===== src/rtl/cla_add_sequencer.sv =====
// Round-robin arbitrated 64-bit adder that streams both 32-bit halves of an
// operation through one carry-lookahead adder on consecutive cycles.
module cla_add_sequencer #(
  parameter int unsigned NREQ = 4,
  parameter int unsigned TAGW = 3
) (
  input  logic                 i_clk,
  input  logic                 i_rst,
  input  logic [NREQ-1:0]      i_req_valid,
  input  logic [64*NREQ-1:0]   i_req_a,
  input  logic [64*NREQ-1:0]   i_req_b,
  input  logic [NREQ-1:0]      i_req_cin,
  input  logic [TAGW*NREQ-1:0] i_req_tag,
  output logic [NREQ-1:0]      o_req_ready,
  output logic                 o_res_valid,
  input  logic                 i_res_ready,
  output logic [63:0]          o_res_sum,
  output logic                 o_res_cout,
  output logic                 o_res_ovf,
  output logic [TAGW-1:0]      o_res_tag,
  output logic                 o_busy
);

  localparam int unsigned PTRW = (NREQ > 1) ? $clog2(NREQ) : 1;

  localparam logic [1:0] S_IDLE = 2'd0;
  localparam logic [1:0] S_LO   = 2'd1;
  localparam logic [1:0] S_HI   = 2'd2;
  localparam logic [1:0] S_DONE = 2'd3;

  logic [1:0]      r_state;
  logic [1:0]      w_state_nxt;
  logic [PTRW-1:0] r_rr_ptr;
  logic [63:0]     r_a;
  logic [63:0]     r_b;
  logic            r_cin;
  logic [TAGW-1:0] r_tag;
  logic [31:0]     r_sum_lo;
  logic            r_carry_lo;
  logic [63:0]     r_res_sum;
  logic            r_res_cout;
  logic            r_res_ovf;
  logic [TAGW-1:0] r_res_tag;
  logic            r_res_valid;
  logic            r_busy;

  logic [NREQ-1:0] w_grant;
  logic            w_grant_any;
  logic [PTRW-1:0] w_grant_idx;
  logic [PTRW:0]   w_idx;
  logic [PTRW-1:0] w_ptr_nxt;
  logic            w_hs;
  logic [63:0]     w_cap_a;
  logic [63:0]     w_cap_b;
  logic            w_cap_cin;
  logic [TAGW-1:0] w_cap_tag;
  logic [31:0]     w_add_a;
  logic [31:0]     w_add_b;
  logic            w_add_ci;
  logic [31:0]     w_add_sum;
  logic            w_add_co;

  // 32-bit adder: 4-bit lookahead groups with a lookahead chain across groups
  function automatic logic [32:0] cla32(input logic [31:0] a, input logic [31:0] b,
                                        input logic ci);
    logic [31:0] g;
    logic [31:0] p;
    logic [31:0] c;
    logic [7:0]  gg;
    logic [7:0]  gp;
    logic [8:0]  gc;
    g = a & b;
    p = a ^ b;
    for (int j = 0; j < 8; j++) begin
      gg[j] = g[4*j+3] | (p[4*j+3] & g[4*j+2]) | (p[4*j+3] & p[4*j+2] & g[4*j+1]) |
              (p[4*j+3] & p[4*j+2] & p[4*j+1] & g[4*j]);
      gp[j] = &p[4*j +: 4];
    end
    gc[0] = ci;
    for (int j = 0; j < 8; j++) gc[j+1] = gg[j] | (gp[j] & gc[j]);
    for (int j = 0; j < 8; j++) begin
      c[4*j]   = gc[j];
      c[4*j+1] = g[4*j] | (p[4*j] & gc[j]);
      c[4*j+2] = g[4*j+1] | (p[4*j+1] & g[4*j]) | (p[4*j+1] & p[4*j] & gc[j]);
      c[4*j+3] = g[4*j+2] | (p[4*j+2] & g[4*j+1]) | (p[4*j+2] & p[4*j+1] & g[4*j]) |
                 (p[4*j+2] & p[4*j+1] & p[4*j] & gc[j]);
    end
    return {gc[8], p ^ c};
  endfunction

  // Rotating-priority search: first valid requester at or after rr_ptr
  always_comb begin
    w_grant     = '0;
    w_grant_any = 1'b0;
    w_grant_idx = '0;
    w_idx       = '0;
    for (int k = 0; k < int'(NREQ); k++) begin
      w_idx = {1'b0, r_rr_ptr} + (PTRW+1)'(k);
      if (w_idx >= (PTRW+1)'(NREQ)) w_idx = w_idx - (PTRW+1)'(NREQ);
      if (!w_grant_any && i_req_valid[w_idx[PTRW-1:0]]) begin
        w_grant_any = 1'b1;
        w_grant_idx = w_idx[PTRW-1:0];
      end
    end
    if (w_grant_any) w_grant[w_grant_idx] = 1'b1;
  end

  assign o_req_ready = (r_state == S_IDLE && !i_rst) ? w_grant : '0;
  assign w_hs        = (r_state == S_IDLE) && w_grant_any;
  assign w_ptr_nxt   = (w_grant_idx == PTRW'(NREQ - 1)) ? '0 : w_grant_idx + PTRW'(1);

  // Operand selection for the granted requester
  always_comb begin
    w_cap_a   = '0;
    w_cap_b   = '0;
    w_cap_cin = 1'b0;
    w_cap_tag = '0;
    for (int i = 0; i < int'(NREQ); i++) begin
      if (w_grant[i]) begin
        w_cap_a   = i_req_a[64*i +: 64];
        w_cap_b   = i_req_b[64*i +: 64];
        w_cap_cin = i_req_cin[i];
        w_cap_tag = i_req_tag[TAGW*i +: TAGW];
      end
    end
  end

  // Shared adder: low half in LO, high half with registered carry in HI
  always_comb begin
    w_add_a  = r_a[31:0];
    w_add_b  = r_b[31:0];
    w_add_ci = r_cin;
    if (r_state == S_HI) begin
      w_add_a  = r_a[63:32];
      w_add_b  = r_b[63:32];
      w_add_ci = r_carry_lo;
    end
    {w_add_co, w_add_sum} = cla32(w_add_a, w_add_b, w_add_ci);
  end

  // Next-state logic
  always_comb begin
    w_state_nxt = r_state;
    case (r_state)
      S_IDLE:  if (w_grant_any) w_state_nxt = S_LO;
      S_LO:    w_state_nxt = S_HI;
      S_HI:    w_state_nxt = S_DONE;
      S_DONE:  if (i_res_ready) w_state_nxt = S_IDLE;
      default: w_state_nxt = S_IDLE;
    endcase
  end

  // State register
  always_ff @(posedge i_clk) begin
    if (i_rst) r_state <= S_IDLE;
    else       r_state <= w_state_nxt;
  end

  // Operand capture, half-sum pipeline, result and status registers
  always_ff @(posedge i_clk) begin
    if (i_rst) begin
      r_rr_ptr    <= '0;
      r_a         <= '0;
      r_b         <= '0;
      r_cin       <= 1'b0;
      r_tag       <= '0;
      r_sum_lo    <= '0;
      r_carry_lo  <= 1'b0;
      r_res_sum   <= '0;
      r_res_cout  <= 1'b0;
      r_res_ovf   <= 1'b0;
      r_res_tag   <= '0;
      r_res_valid <= 1'b0;
      r_busy      <= 1'b0;
    end else begin
      r_busy      <= (w_state_nxt != S_IDLE);
      r_res_valid <= (w_state_nxt == S_DONE);
      if (w_hs) begin
        r_rr_ptr <= w_ptr_nxt;
        r_a      <= w_cap_a;
        r_b      <= w_cap_b;
        r_cin    <= w_cap_cin;
        r_tag    <= w_cap_tag;
      end
      if (r_state == S_LO) begin
        r_sum_lo   <= w_add_sum;
        r_carry_lo <= w_add_co;
      end
      if (r_state == S_HI) begin
        r_res_sum  <= {w_add_sum, r_sum_lo};
        r_res_cout <= w_add_co;
        r_res_ovf  <= (r_a[63] == r_b[63]) && (w_add_sum[31] != r_a[63]);
        r_res_tag  <= r_tag;
      end
    end
  end

  assign o_res_valid = r_res_valid;
  assign o_res_sum   = r_res_sum;
  assign o_res_cout  = r_res_cout;
  assign o_res_ovf   = r_res_ovf;
  assign o_res_tag   = r_res_tag;
  assign o_busy      = r_busy;

endmodule


===== config.mk =====
export PLATFORM = ihp-sg13g2
export DESIGN_NAME = cla_add_sequencer
export DESIGN_NICKNAME = d
export VERILOG_FILES = /design/src/rtl/cla_add_sequencer.sv
export SDC_FILE = /design/constraint.sdc
export NUM_CORES = 1
export LEC_CHECK = 0
export BUFFER_PORTS_ARGS = -buffer_cell sg13g2_buf_1
export CAP_MARGIN = 30
export CORE_MARGIN = 25
export CORE_UTILIZATION = 46
export DETAILED_ROUTE_END_ITERATION = 8
export PLACE_DENSITY = 0.81
export RECOVER_POWER = 50
export SLEW_MARGIN = 20
export SYNTH_ARGS = -nofsm -noshare
export SYNTH_HDL_FRONTEND = slang
export SYNTH_SLANG_ARGS = --single-unit

===== constraint.sdc =====
create_clock -name i_clk -period 3 [get_ports i_clk]
set_input_delay 0.15 -clock i_clk [delete_from_list [all_inputs] [get_ports i_clk]]
set_output_delay 0.15 -clock i_clk [all_outputs]
set_load 0.1 [all_outputs]

# Yosys cells after proc, flatten, opt, wreduce, memory -nomap -nowiden
# Cells that the tools add are included.
[totals]
inputBits = 535
out_inout_bits = 75
wordCells = 310
ff_bits = 240
[op_classes]
n_reduce_logical = 21
bitwise_logic = 203
eq_ne = 7
magnitude_cmp = 10
n_mux = 47
n_addsub = 8
[ops]
columns = ["operator", "count"]
rows = [
  ["$mux W64", 8],
  ["$and A1 B1 Y1", 120],
  ["$or A1 B1 Y1", 80],
  ["$mux W32", 2],
  ["$xor A32 B32 Y32", 2],
  ["$and A32 B32 Y32", 1],
  ["$reduce_and A4 Y1", 8],
  ["$mux W2", 11],
  ["$lt A2 B3 Y1 const B", 5],
  ["$mux W1", 14],
  ["$mux W3", 4],
  ["$ge A3 B3 Y1 const B", 3],
  ["$bmux W1 S2", 4],
  ["$eq A2 B2 Y1 const B", 4],
  ["$mux W4", 2],
  ["$pmux W2 S4", 1],
  ["$sub A2 B1 Y2 const B", 4],
  ["$logic_and A1 B1 Y1", 7],
  ["$add A2 B2 Y3 const B", 2],
  ["$logic_not A1 Y1", 4],
  ["$add A2 B1 Y3 const B", 1],
  ["$ge A2 B3 Y1 const B", 1],
  ["$add A2 B1 Y2 const B", 1],
  ["$demux W1 S2", 1],
  ["6 further kinds", 6],
]

# Longest topological paths before layout
# Gate-level depths: netlist (run 1).
[depth]
word_depth = 25
mapped_depth = 19
ltp_nobuf = 12

# Worst setup path before layout (run 1)
# No wires, ideal clock.
[synth_path]
path_type = "register to output"
start = "register r_rr_ptr[1]"
end = "output port o_req_ready[0]"
path_slack_ps = 484
required_ps = 2850
n_path_buf = 4
arrival_time_ps = 2366
path_stages_with_launch = 11
path_cell_list = "dfrbpq_1 -> buf_1 -> inv_1 -> o21ai_1 -> a21oi_1 -> o21ai_1 -> buf_1 -> buf_1 -> buf_1 -> inv_1 -> nor4_1"
[synth_via]
elab_chain_len = 20
elab_cells_between_ends = 44
classes_between = "7 x add/sub; 6 x order compare; 24 x mux; 7 x reduce/logical"
[synth_lines]
columns = ["element", "line", "source"]
rows = [
  ["start, declared", "33", "logic [PTRW-1:0] r_rr_ptr;"],
  ["start signal, assigned", "179", "r_rr_ptr <= w_ptr_nxt;"],
  ["branches (longest 18 deep; another with $add A2 B1 Y3)", "--", ""],
  ["$mux W4 *", "105", "if (w_grant_any) w_grant[w_grant_idx] = 1'b1;"],
  ["$mux W4 *", "108", "assign o_req_ready = (r_state == S_IDLE && !i_rst) ? w_grant : '0;"],
  ["end, declared", "14", "output logic [NREQ-1:0] o_req_ready,"],
]
# Every way passes the cells marked *. The select of a mux whose other input is x is not followed.

# Worst setup path after layout (run 1)
[layout_path]
start = "register r_state[0]"
end = "register r_sum_lo[31]"
[layout_via]
elab_chain_len = 23
elab_cells_between_ends = 93
classes_between = "2 x eq/ne; 3 x mux; 81 x bitwise; 7 x reduce/logical"
[layout_lines]
columns = ["element", "line", "source"]
rows = [
  ["start, declared", "31", "logic [1:0] r_state;"],
  ["start signal, assigned", "156", "else r_state <= w_state_nxt;"],
  ["$eq A2 B2 Y1", "133", "if (r_state == S_HI) begin"],
  ["$mux W32", "133", ""],
  ["$xor A32 B32 Y32 / $and A32 B32 Y32 (equally long branches)", "73, 72", ""],
  ["$and A1 B1 Y1 (on tied branches)", "75, 76", ""],
  ["$or A1 B1 Y1 (tied with other cells)", "75", "gg[j] = g[4*j+3] | (p[4*j+3] & g[4*j+2]) | (p[4*j+3] & p[4*j+2] & g[4*j+1]) |"],
  ["$or A1 B1 Y1 / $and A1 B1 Y1 (equally long branches)", "75, 76", ""],
  ["$or A1 B1 Y1", "75", ""],
  ["$or A1 B1 Y1", "80", "for (int j = 0; j < 8; j++) gc[j+1] = gg[j] | (gp[j] & gc[j]);"],
  ["(+7 left out)", "--", ""],
  ["$or A1 B1 Y1", "80", ""],
  ["$and A1 B1 Y1", "80", ""],
  ["$or A1 B1 Y1", "80", ""],
  ["$and A1 B1 Y1", "80", ""],
  ["$or A1 B1 Y1", "80", ""],
  ["$and A1 B1 Y1", "86", "(p[4*j+2] & p[4*j+1] & p[4*j] & gc[j]);"],
  ["$or A1 B1 Y1", "85", "c[4*j+3] = g[4*j+2] | (p[4*j+2] & g[4*j+1]) | (p[4*j+2] & p[4*j+1] & g[4*j]) |"],
  ["$xor A32 B32 Y32", "88", "return {gc[8], p ^ c};"],
  ["end signal, assigned", "186", "r_sum_lo <= w_add_sum;"],
  ["end, declared", "38", "logic [31:0] r_sum_lo;"],
]
# Parallel ways exist; a longest one is shown, timed or not.
# A chain may end at the register's enable or synchronous reset.

==> results of run 1 <==
## timing repair
item | CTS | global route
hold buffers | 0 | 0
endpoints found under the setup margin | 0 | 1
setup buffers | 0 | 2
## worst max-delay path, stage by stage (launching register included)
cell      delay (ns)
dfrbpq_1        0.20
nand2b_1        0.17
buf_2           0.19
buf_1           0.15
mux2_1          0.23
and3_1          0.13
o21ai_1         0.18
nor2b_2         0.20
a221oi_1        0.11
buf_2           0.13
o21ai_1         0.16
nand4_1         0.22
a21o_1          0.24
o21ai_1         0.12
o21ai_1         0.10
o21ai_1         0.11
## routing by layer
layer / vias up / track usage (%) / wire length (um)
Metal3: 777 / 22.61 / 46360
Metal1: 8690 / - / -
Metal5: - / 0 / 101
Metal2: 8258 / 30.00 / 44610
Metal4: 12 / 0.4725 / 5002
## path summary, 6_finish.rpt
check                                   end                 startpoint  depth (start not counted)  slack (ns)
setup / recovery  r_sum_lo[31]$_SDFFE_PP0P_      r_state[0]$_SDFF_PP0_                         15        0.20
hold / removal         r_a[61]$_SDFFE_PP0P_                i_req_a[61]                          3        0.12
setup reg to reg  r_sum_lo[31]$_SDFFE_PP0P_      r_state[0]$_SDFF_PP0_                         15        0.20
hold reg to reg   o_res_sum[9]$_SDFFE_PP0P_  o_res_sum[9]$_SDFFE_PP0P_                          2        0.29
## state kept, by name, indices dropped and copies added (netlist names)
| register | flops |
|---|---|
| o_res_sum | 64 |
| r_a | 64 |
| r_b | 64 |
| r_sum_lo | 32 |
| o_res_tag | 3 |
| r_tag | 3 |
| r_rr_ptr | 2 |
| r_state | 2 |
| o_busy | 1 |
| o_res_cout | 1 |
| o_res_ovf | 1 |
| o_res_valid | 1 |
| r_carry_lo | 1 |
| r_cin | 1 |
## where the power goes
group	total, mW	switching [mW]	internal, mW
clock	2.74	0.969	1.77
combinational	7.46	4.74	2.72
sequential	6.94	0.902	6.04
## metrics by stage
step,setup WS [ns],cell area [sq um],utilization (%)
after global placement,0.3101,35470,56.31
after floorplan,0.4837,31250,-
after global routing,0.07055,37130,58.95
final,0.1980,37130,58.95
after CTS,0.1570,37140,58.96
after detailed placement,0.2169,35470,56.31
## placed cells by master (no fill, tap or decap), types with 25 or more instances in the layout
cell,count
nor3_1,43
a21oi_1,133
dfrbpq_1,240
xor2_1,25
mux2_1,154
inv_1,147
a221oi_1,267
nand2_1,302
nand3_1,26
tiehi,240
o21ai_1,84
buf_16,32
xnor2_1,77
buf_1,832
nor2_1,117
## area by class of cell
class / instances / area (sq um)
Timing Repair Buffer: 838 / 6098
Clock buffer: 41 / 1664
Multi-Input combinational cell: 1347 / 15070
Sequential cell: 240 / 11760
Inverter: 147 / 800.2
Tie cell: 240 / 1742
Fill cell: 3425 / 25860
## cell families after synthesis
kind of cell              share of synthesized area (%)
xor gates and xnor gates                          5.016
other                                           0.02459
and+or+nand+nor                                   15.42
buffers and inverters                             9.055
DFF                                               39.84
muxes                                             9.473
AOI/OAI and AO/OA                                 21.17
==> key figures, run 1 <==
Placed design
  • DP Cell Count: 2,810
  • Routability Congestion: 0.6634
  • DP HPWL: 83,690 um
  • Port bufs: 609

Cells and area
  • Fin cells: 2,853
  • NumNets Final: 3,388
  • ANT cells: 0
  • Fraction of layout cells with a size suffix above 1: 1.963%
  • Area grow syn2layout: 25.81%

Yosys
  • Yosys warns: 1
  • Cells after Synth: 1,965
  • Most used DFF post-synth: dfrbpq_1
  • Most common cell in the synthesized netlist: nand2_1
  • Post-Syn Area per Cell: 15.02 sq um
  • Distinct cells, synth: 36
  • Synth area leaders: dfrbpq_1 40%, a221oi_1 13%, mux2_1 9.4%, nand2_1 7.4%, buf_1 5.1%
  • Register area share after synthesis: 39.84%
  • Synth cell count leaders: 302 x nand2_1, 267 x a221oi_1, 240 x dfrbpq_1
  • Synth Register Bits: 240
  • Yosys top cell by area: dfrbpq_1
  • Post-synthesis cell area: 29,510 sq um
  • Yosys top cell area share: 39.84%

Hold path
  • Worst hold-check path type: input port to flip-flop

Pwr
  • Worst ir drop on vdd: 8222 uV
  • Reported leakage power: 1801 nW
  • Total power draw: 17.13 mW
  • PD cells: 461.5 nW/um^2

Clock network
  • Clk sinks: 240
  • CTS resizes: 0
  • CTS Buf Count: 39
  • Later-pin clock latency in the skew report: 0.30 ns
  • CTS max path bufs: 3
  • CTS H-tree lvls: 3
  • CTS tree: built
  • Worst-path clk slew: 0.03 ns
  • CTS root buf: buf_8

Floorplanning
  • DIE AREA: 91,990 sq um
  • Tapcell Cnt: 0
  • IO Pins: 610
  • Site row count: 66
  • Initial Util: 46.86%
  • Die height: 303.3 um
  • Core Area: 62,990 sq um
  • Die width: 303.3 um

Detailed routing
  • DR WL/cell: 33.67 um
  • Total Wirelength: 96,070 um
  • DRC: 0
  • First-pass iteration count of the detailed router: 5
  • Via count: 17,740
  • Vias per Instance: 6.217
  • Initial drt markers: 1,334
  • Routed Antenna Nets: 0

GRT
  • Vias in the first global route: 17,630
  • Tot GR Track Use: 13.09%
  • Initial antenna violation count: 0
  • Total gr overflow: 0
  • First-pass GRT wire length: 137,200 um
  • Largest net degree at the start of global routing: 9

Run
  • Max Cap Viol: 0

Timing
  • Slew margin rel.: 79.68%
  • Tcrit/Tclk final: 93.40%
  • Max Clock Skew: 0.01385 ns
  • Worst-Margin Slew: 0.5094 ns
  • Final min period: 2.802 ns
  • Final setup fails: 0
  • Max-fanout violation count: 0
  • WHS: 0.1170 ns
  • Fmax: 356.9 MHz
  • TNS Setup: 0 ns
  • Max-slew violation count: 0
  • RSZ-0062 raised after global routing: false
  • Final hold vios: 0

Status
  • Run status: finished clean

Critical path
  • Crit path max fanout: 8
  • Crit Path Category: flip-flop to flip-flop
  • Critical Path AT: 2.95 ns
  • Worst Setup End Kind: flip-flop
  • Startpoint Class: flip-flop
  • Req. time, crit path: 3.15 ns
Power figures use the tool's default switching activity.
==> run 2: changes to the inputs <==
BUFFER_PORTS_ARGS = unset   (was -buffer_cell sg13g2_buf_1)
DONT_BUFFER_PORTS = 1   (was unset)
PLACE_DENSITY = 0.7   (was 0.81)
==> run 2 against run 1 <==
  * The flow now finishes with violations (negative hold slack)
  * Combinational power shrank 12%
  * Sequential power up 9.8%
  * Final area shrank 12%
  * Sequential share of layout area rose by 4.3 points
  * Flip-flop and latch count is the same
  * Critical path depth decreased by 1
  * Maximum frequency is 1.2% higher
  * Global-route usage down 1.1 points
==> key figures, run 2 (synthesized netlist as in run 1, its figures left out) <==
Status
  • Run status: complete, but fails checks
  • Violated checks: negative hold slack

Critical path
  • Worst Setup End Kind: flip-flop
  • Reg2Reg Capture Point: o_res_ovf$_SDFFE_PP0P_
  • Critical path origin: r_state[0]$_SDFF_PP0_
  • Startpoint Class: flip-flop
  • Number of cells on the worst reg-to-reg path: 14 (-1)
  • Req. time, crit path: 3.17 ns (+0.02 ns)
  • RR Startpoint: r_state[0]$_SDFF_PP0_
  • Worst reg2reg setup slack: 0.23 ns (+0.03 ns)
  • Critical Path AT: 2.94 ns (about the same)
  • Crit path max fanout: 8 (unchanged)
  • Crit Path Category: flip-flop to flip-flop
  • CP Capture Point: o_res_ovf$_SDFFE_PP0P_

Timing
  • TNS Setup: 0 ns (unchanged)
  • Max Clock Skew: 0.01971 ns (+0.005854 ns)
  • RSZ-0062 raised after global routing: false
  • Max-slew violation count: 0 (unchanged)
  • Final hold vios: 45 (+45)
  • Final setup fails: 0 (unchanged)
  • WHS: -0.04737 ns (-0.1644 ns)
  • Worst Slack Setup Final: 0.2308 ns (+0.03281 ns)
  • Fmax: 361.1 MHz (+1.2%)
  • Max-fanout violation count: 0 (unchanged)
  • Tcrit/Tclk final: 92.31% (-1.1 points)
  • Final min period: 2.769 ns (-0.03281 ns)
  • Worst-Margin Slew: 0.5419 ns (+0.03248 ns)
  • Slew margin rel.: 78.39% (-1.3 points)

Floorplanning
  • DIE AREA: 91,990 sq um (unchanged)
  • Core Area: 62,990 sq um (unchanged)
  • Tapcell Cnt: 0 (unchanged)
  • Die width: 303.3 um (unchanged)
  • IO Pins: 610 (unchanged)
  • Die height: 303.3 um (unchanged)
  • Site row count: 66 (unchanged)
  • Initial Util: 46.86% (unchanged)

Cells and area
  • Fraction of layout cells with a size suffix above 1: 3.169% (+1.2 points)
  • Fill cells: 3,645 (+6.4%)
  • NumNets Final: 2,744 (-19%)
  • Area grow syn2layout: 10.68%
  • ANT cells: 0 (unchanged)
  • Leading cell type in the layout, fill and taps excluded: nand2_1
  • Most frequent cells in the layout: 302 x nand2_1, 267 x a221oi_1, 240 x dfrbpq_1, 240 x tiehi, 175 x buf_1
  • Post-route cell area: 32,670 sq um (-12%)
  • Fin cells: 2,209 (-23%)

Placed design
  • DP Worst Slack: 0.1212 ns (-0.09572 ns)
  • DP Cell Count: 2,166 (-23%)
  • Routability Congestion: 0.7203 (+8.6%)
  • Placed cell areas: 31,030 sq um (-13%)
  • Port bufs: 0 (-100%)
  • DP HPWL: 75,670 um (-9.6%)

GRT
  • Vias in the first global route: 15,490 (-12%)
  • First-pass GRT wire length: 124,500 um (-9.3%)
  • Initial antenna violation count: 0 (unchanged)
  • Total gr overflow: 0 (unchanged)
  • Tot GR Track Use: 12.04% (-1.1 points)
  • Largest net degree at the start of global routing: 224 (+215)

Clock network
  • Clk sinks: 240 (unchanged)
  • CTS Buf Count: 39 (unchanged)
  • CTS H-tree lvls: 3 (unchanged)
  • CTS tree: built
  • CTS max path bufs: 3 (unchanged)
  • CTS resizes: 0 (unchanged)
  • Later-pin clock latency in the skew report: 0.31 ns (about the same)
  • CTS root buf: buf_8
  • Worst-path clk slew: 0.03 ns (about the same)

Detailed routing
  • Via count: 14,740 (-17%)
  • DR WL/cell: 39.96 um (+19%)
  • Routed Antenna Nets: 0 (unchanged)
  • First-pass iteration count of the detailed router: 5 (unchanged)
  • Initial drt markers: 1,002 (-25%)
  • Vias per Instance: 6.674 (+7.3%)
  • DRC: 0 (unchanged)
  • Total Wirelength: 88,270 um (-8.1%)

Hold path
  • Worst hold-check path type: input port to flip-flop
  • Hold Path Cell Cnt: 1 (-2)

Pwr
  • Reported leakage power: 2033 nW (+13%)
  • Worst ir drop on vdd: 11,850 uV (+44%)
  • PD cells: 518.2 nW/um^2 (+12%)

Run
  • Max Cap Viol: 0 (unchanged)
==> run 2: power by group <==
group          switching (mW)  internal, mW  total (mW)
Combinational            3.91          2.65        6.56
Sequential               1.58          6.04        7.62
Clock                   0.977          1.77        2.75
Total                    6.47          10.5        16.9
==> run 2: how the worst min path moves through the flow <==
stage                              start                          to  slack [ns]
6_report                           i_rst       r_tag[0]$_SDFFE_PP0P_       -0.05
5_1_grt                      i_req_a[27]        r_a[27]$_SDFFE_PP0P_        0.02
4_1_cts                            i_rst       r_tag[0]$_SDFFE_PP0P_        0.01
3_5_place_dp   r_sum_lo[17]$_SDFFE_PP0P_   r_sum_lo[17]$_SDFFE_PP0P_        0.28
3_3_place_gp   r_sum_lo[18]$_SDFFE_PP0P_  o_res_sum[18]$_SDFFE_PP0P_        0.28
2_1_floorplan  r_sum_lo[17]$_SDFFE_PP0P_   r_sum_lo[17]$_SDFFE_PP0P_        0.27
==> run 2: final cells by class <==
cell class	count	area, sq um	share of cell area [%]
Multi-Input combinational cell	1347	15080	46.15
Sequential cell	240	11760	35.99
Tie cell	240	1742	5.332
Clock buffer	41	1664	5.093
Timing Repair Buffer	194	1628	4.982
Inverter	147	800.2	2.449
==> run 2: worst max-delay path, cell delays in order (launching register included) <==
cell and delay, ns:
dfrbpq_1 0.25, nand2b_2 0.19, buf_1 0.19, nor3_1 0.09
nor4_1 0.31, or2_1 0.18, a21oi_2 0.12, a221oi_1 0.19
buf_2 0.15, o21ai_1 0.10, a21o_1 0.15, o21ai_1 0.26
a21oi_2 0.12, o21ai_1 0.16, mux2_1 0.19
==> run 2: what timing repair did <==
action / CTS / global route
hold buffers: 1 / 0
setup endpoints to repair: 0 / 4
endpoints found under the hold margin: 4 / 0
setup buffers: 0 / 1
==> run 2: metrics by stage <==
step | power, mW | hold WS [ns] | utilization [%]
6_report | 16.93 | -0.04737 | 51.86
5_1_grt | 17.90 | 0.01959 | 51.86
4_1_cts | 16.91 | 0.01179 | 51.92
3_5_place_dp | 14.15 | 0.2849 | 49.26
3_3_place_gp | 13.95 | 0.2804 | 49.25
2_1_floorplan | 12.11 | 0.2665 | -
==> run 2: metal layers <==
metal   wire length (um)  up-vias  GRT usage [%]  part of all wire (%)
Metal5                48        -              0                 0.054
Metal4              2934        6         0.4449                   3.3
Metal3             46080      453          22.58                    52
Metal2             39210     6884          25.33                    44
Metal1                 -     7399              -                     -
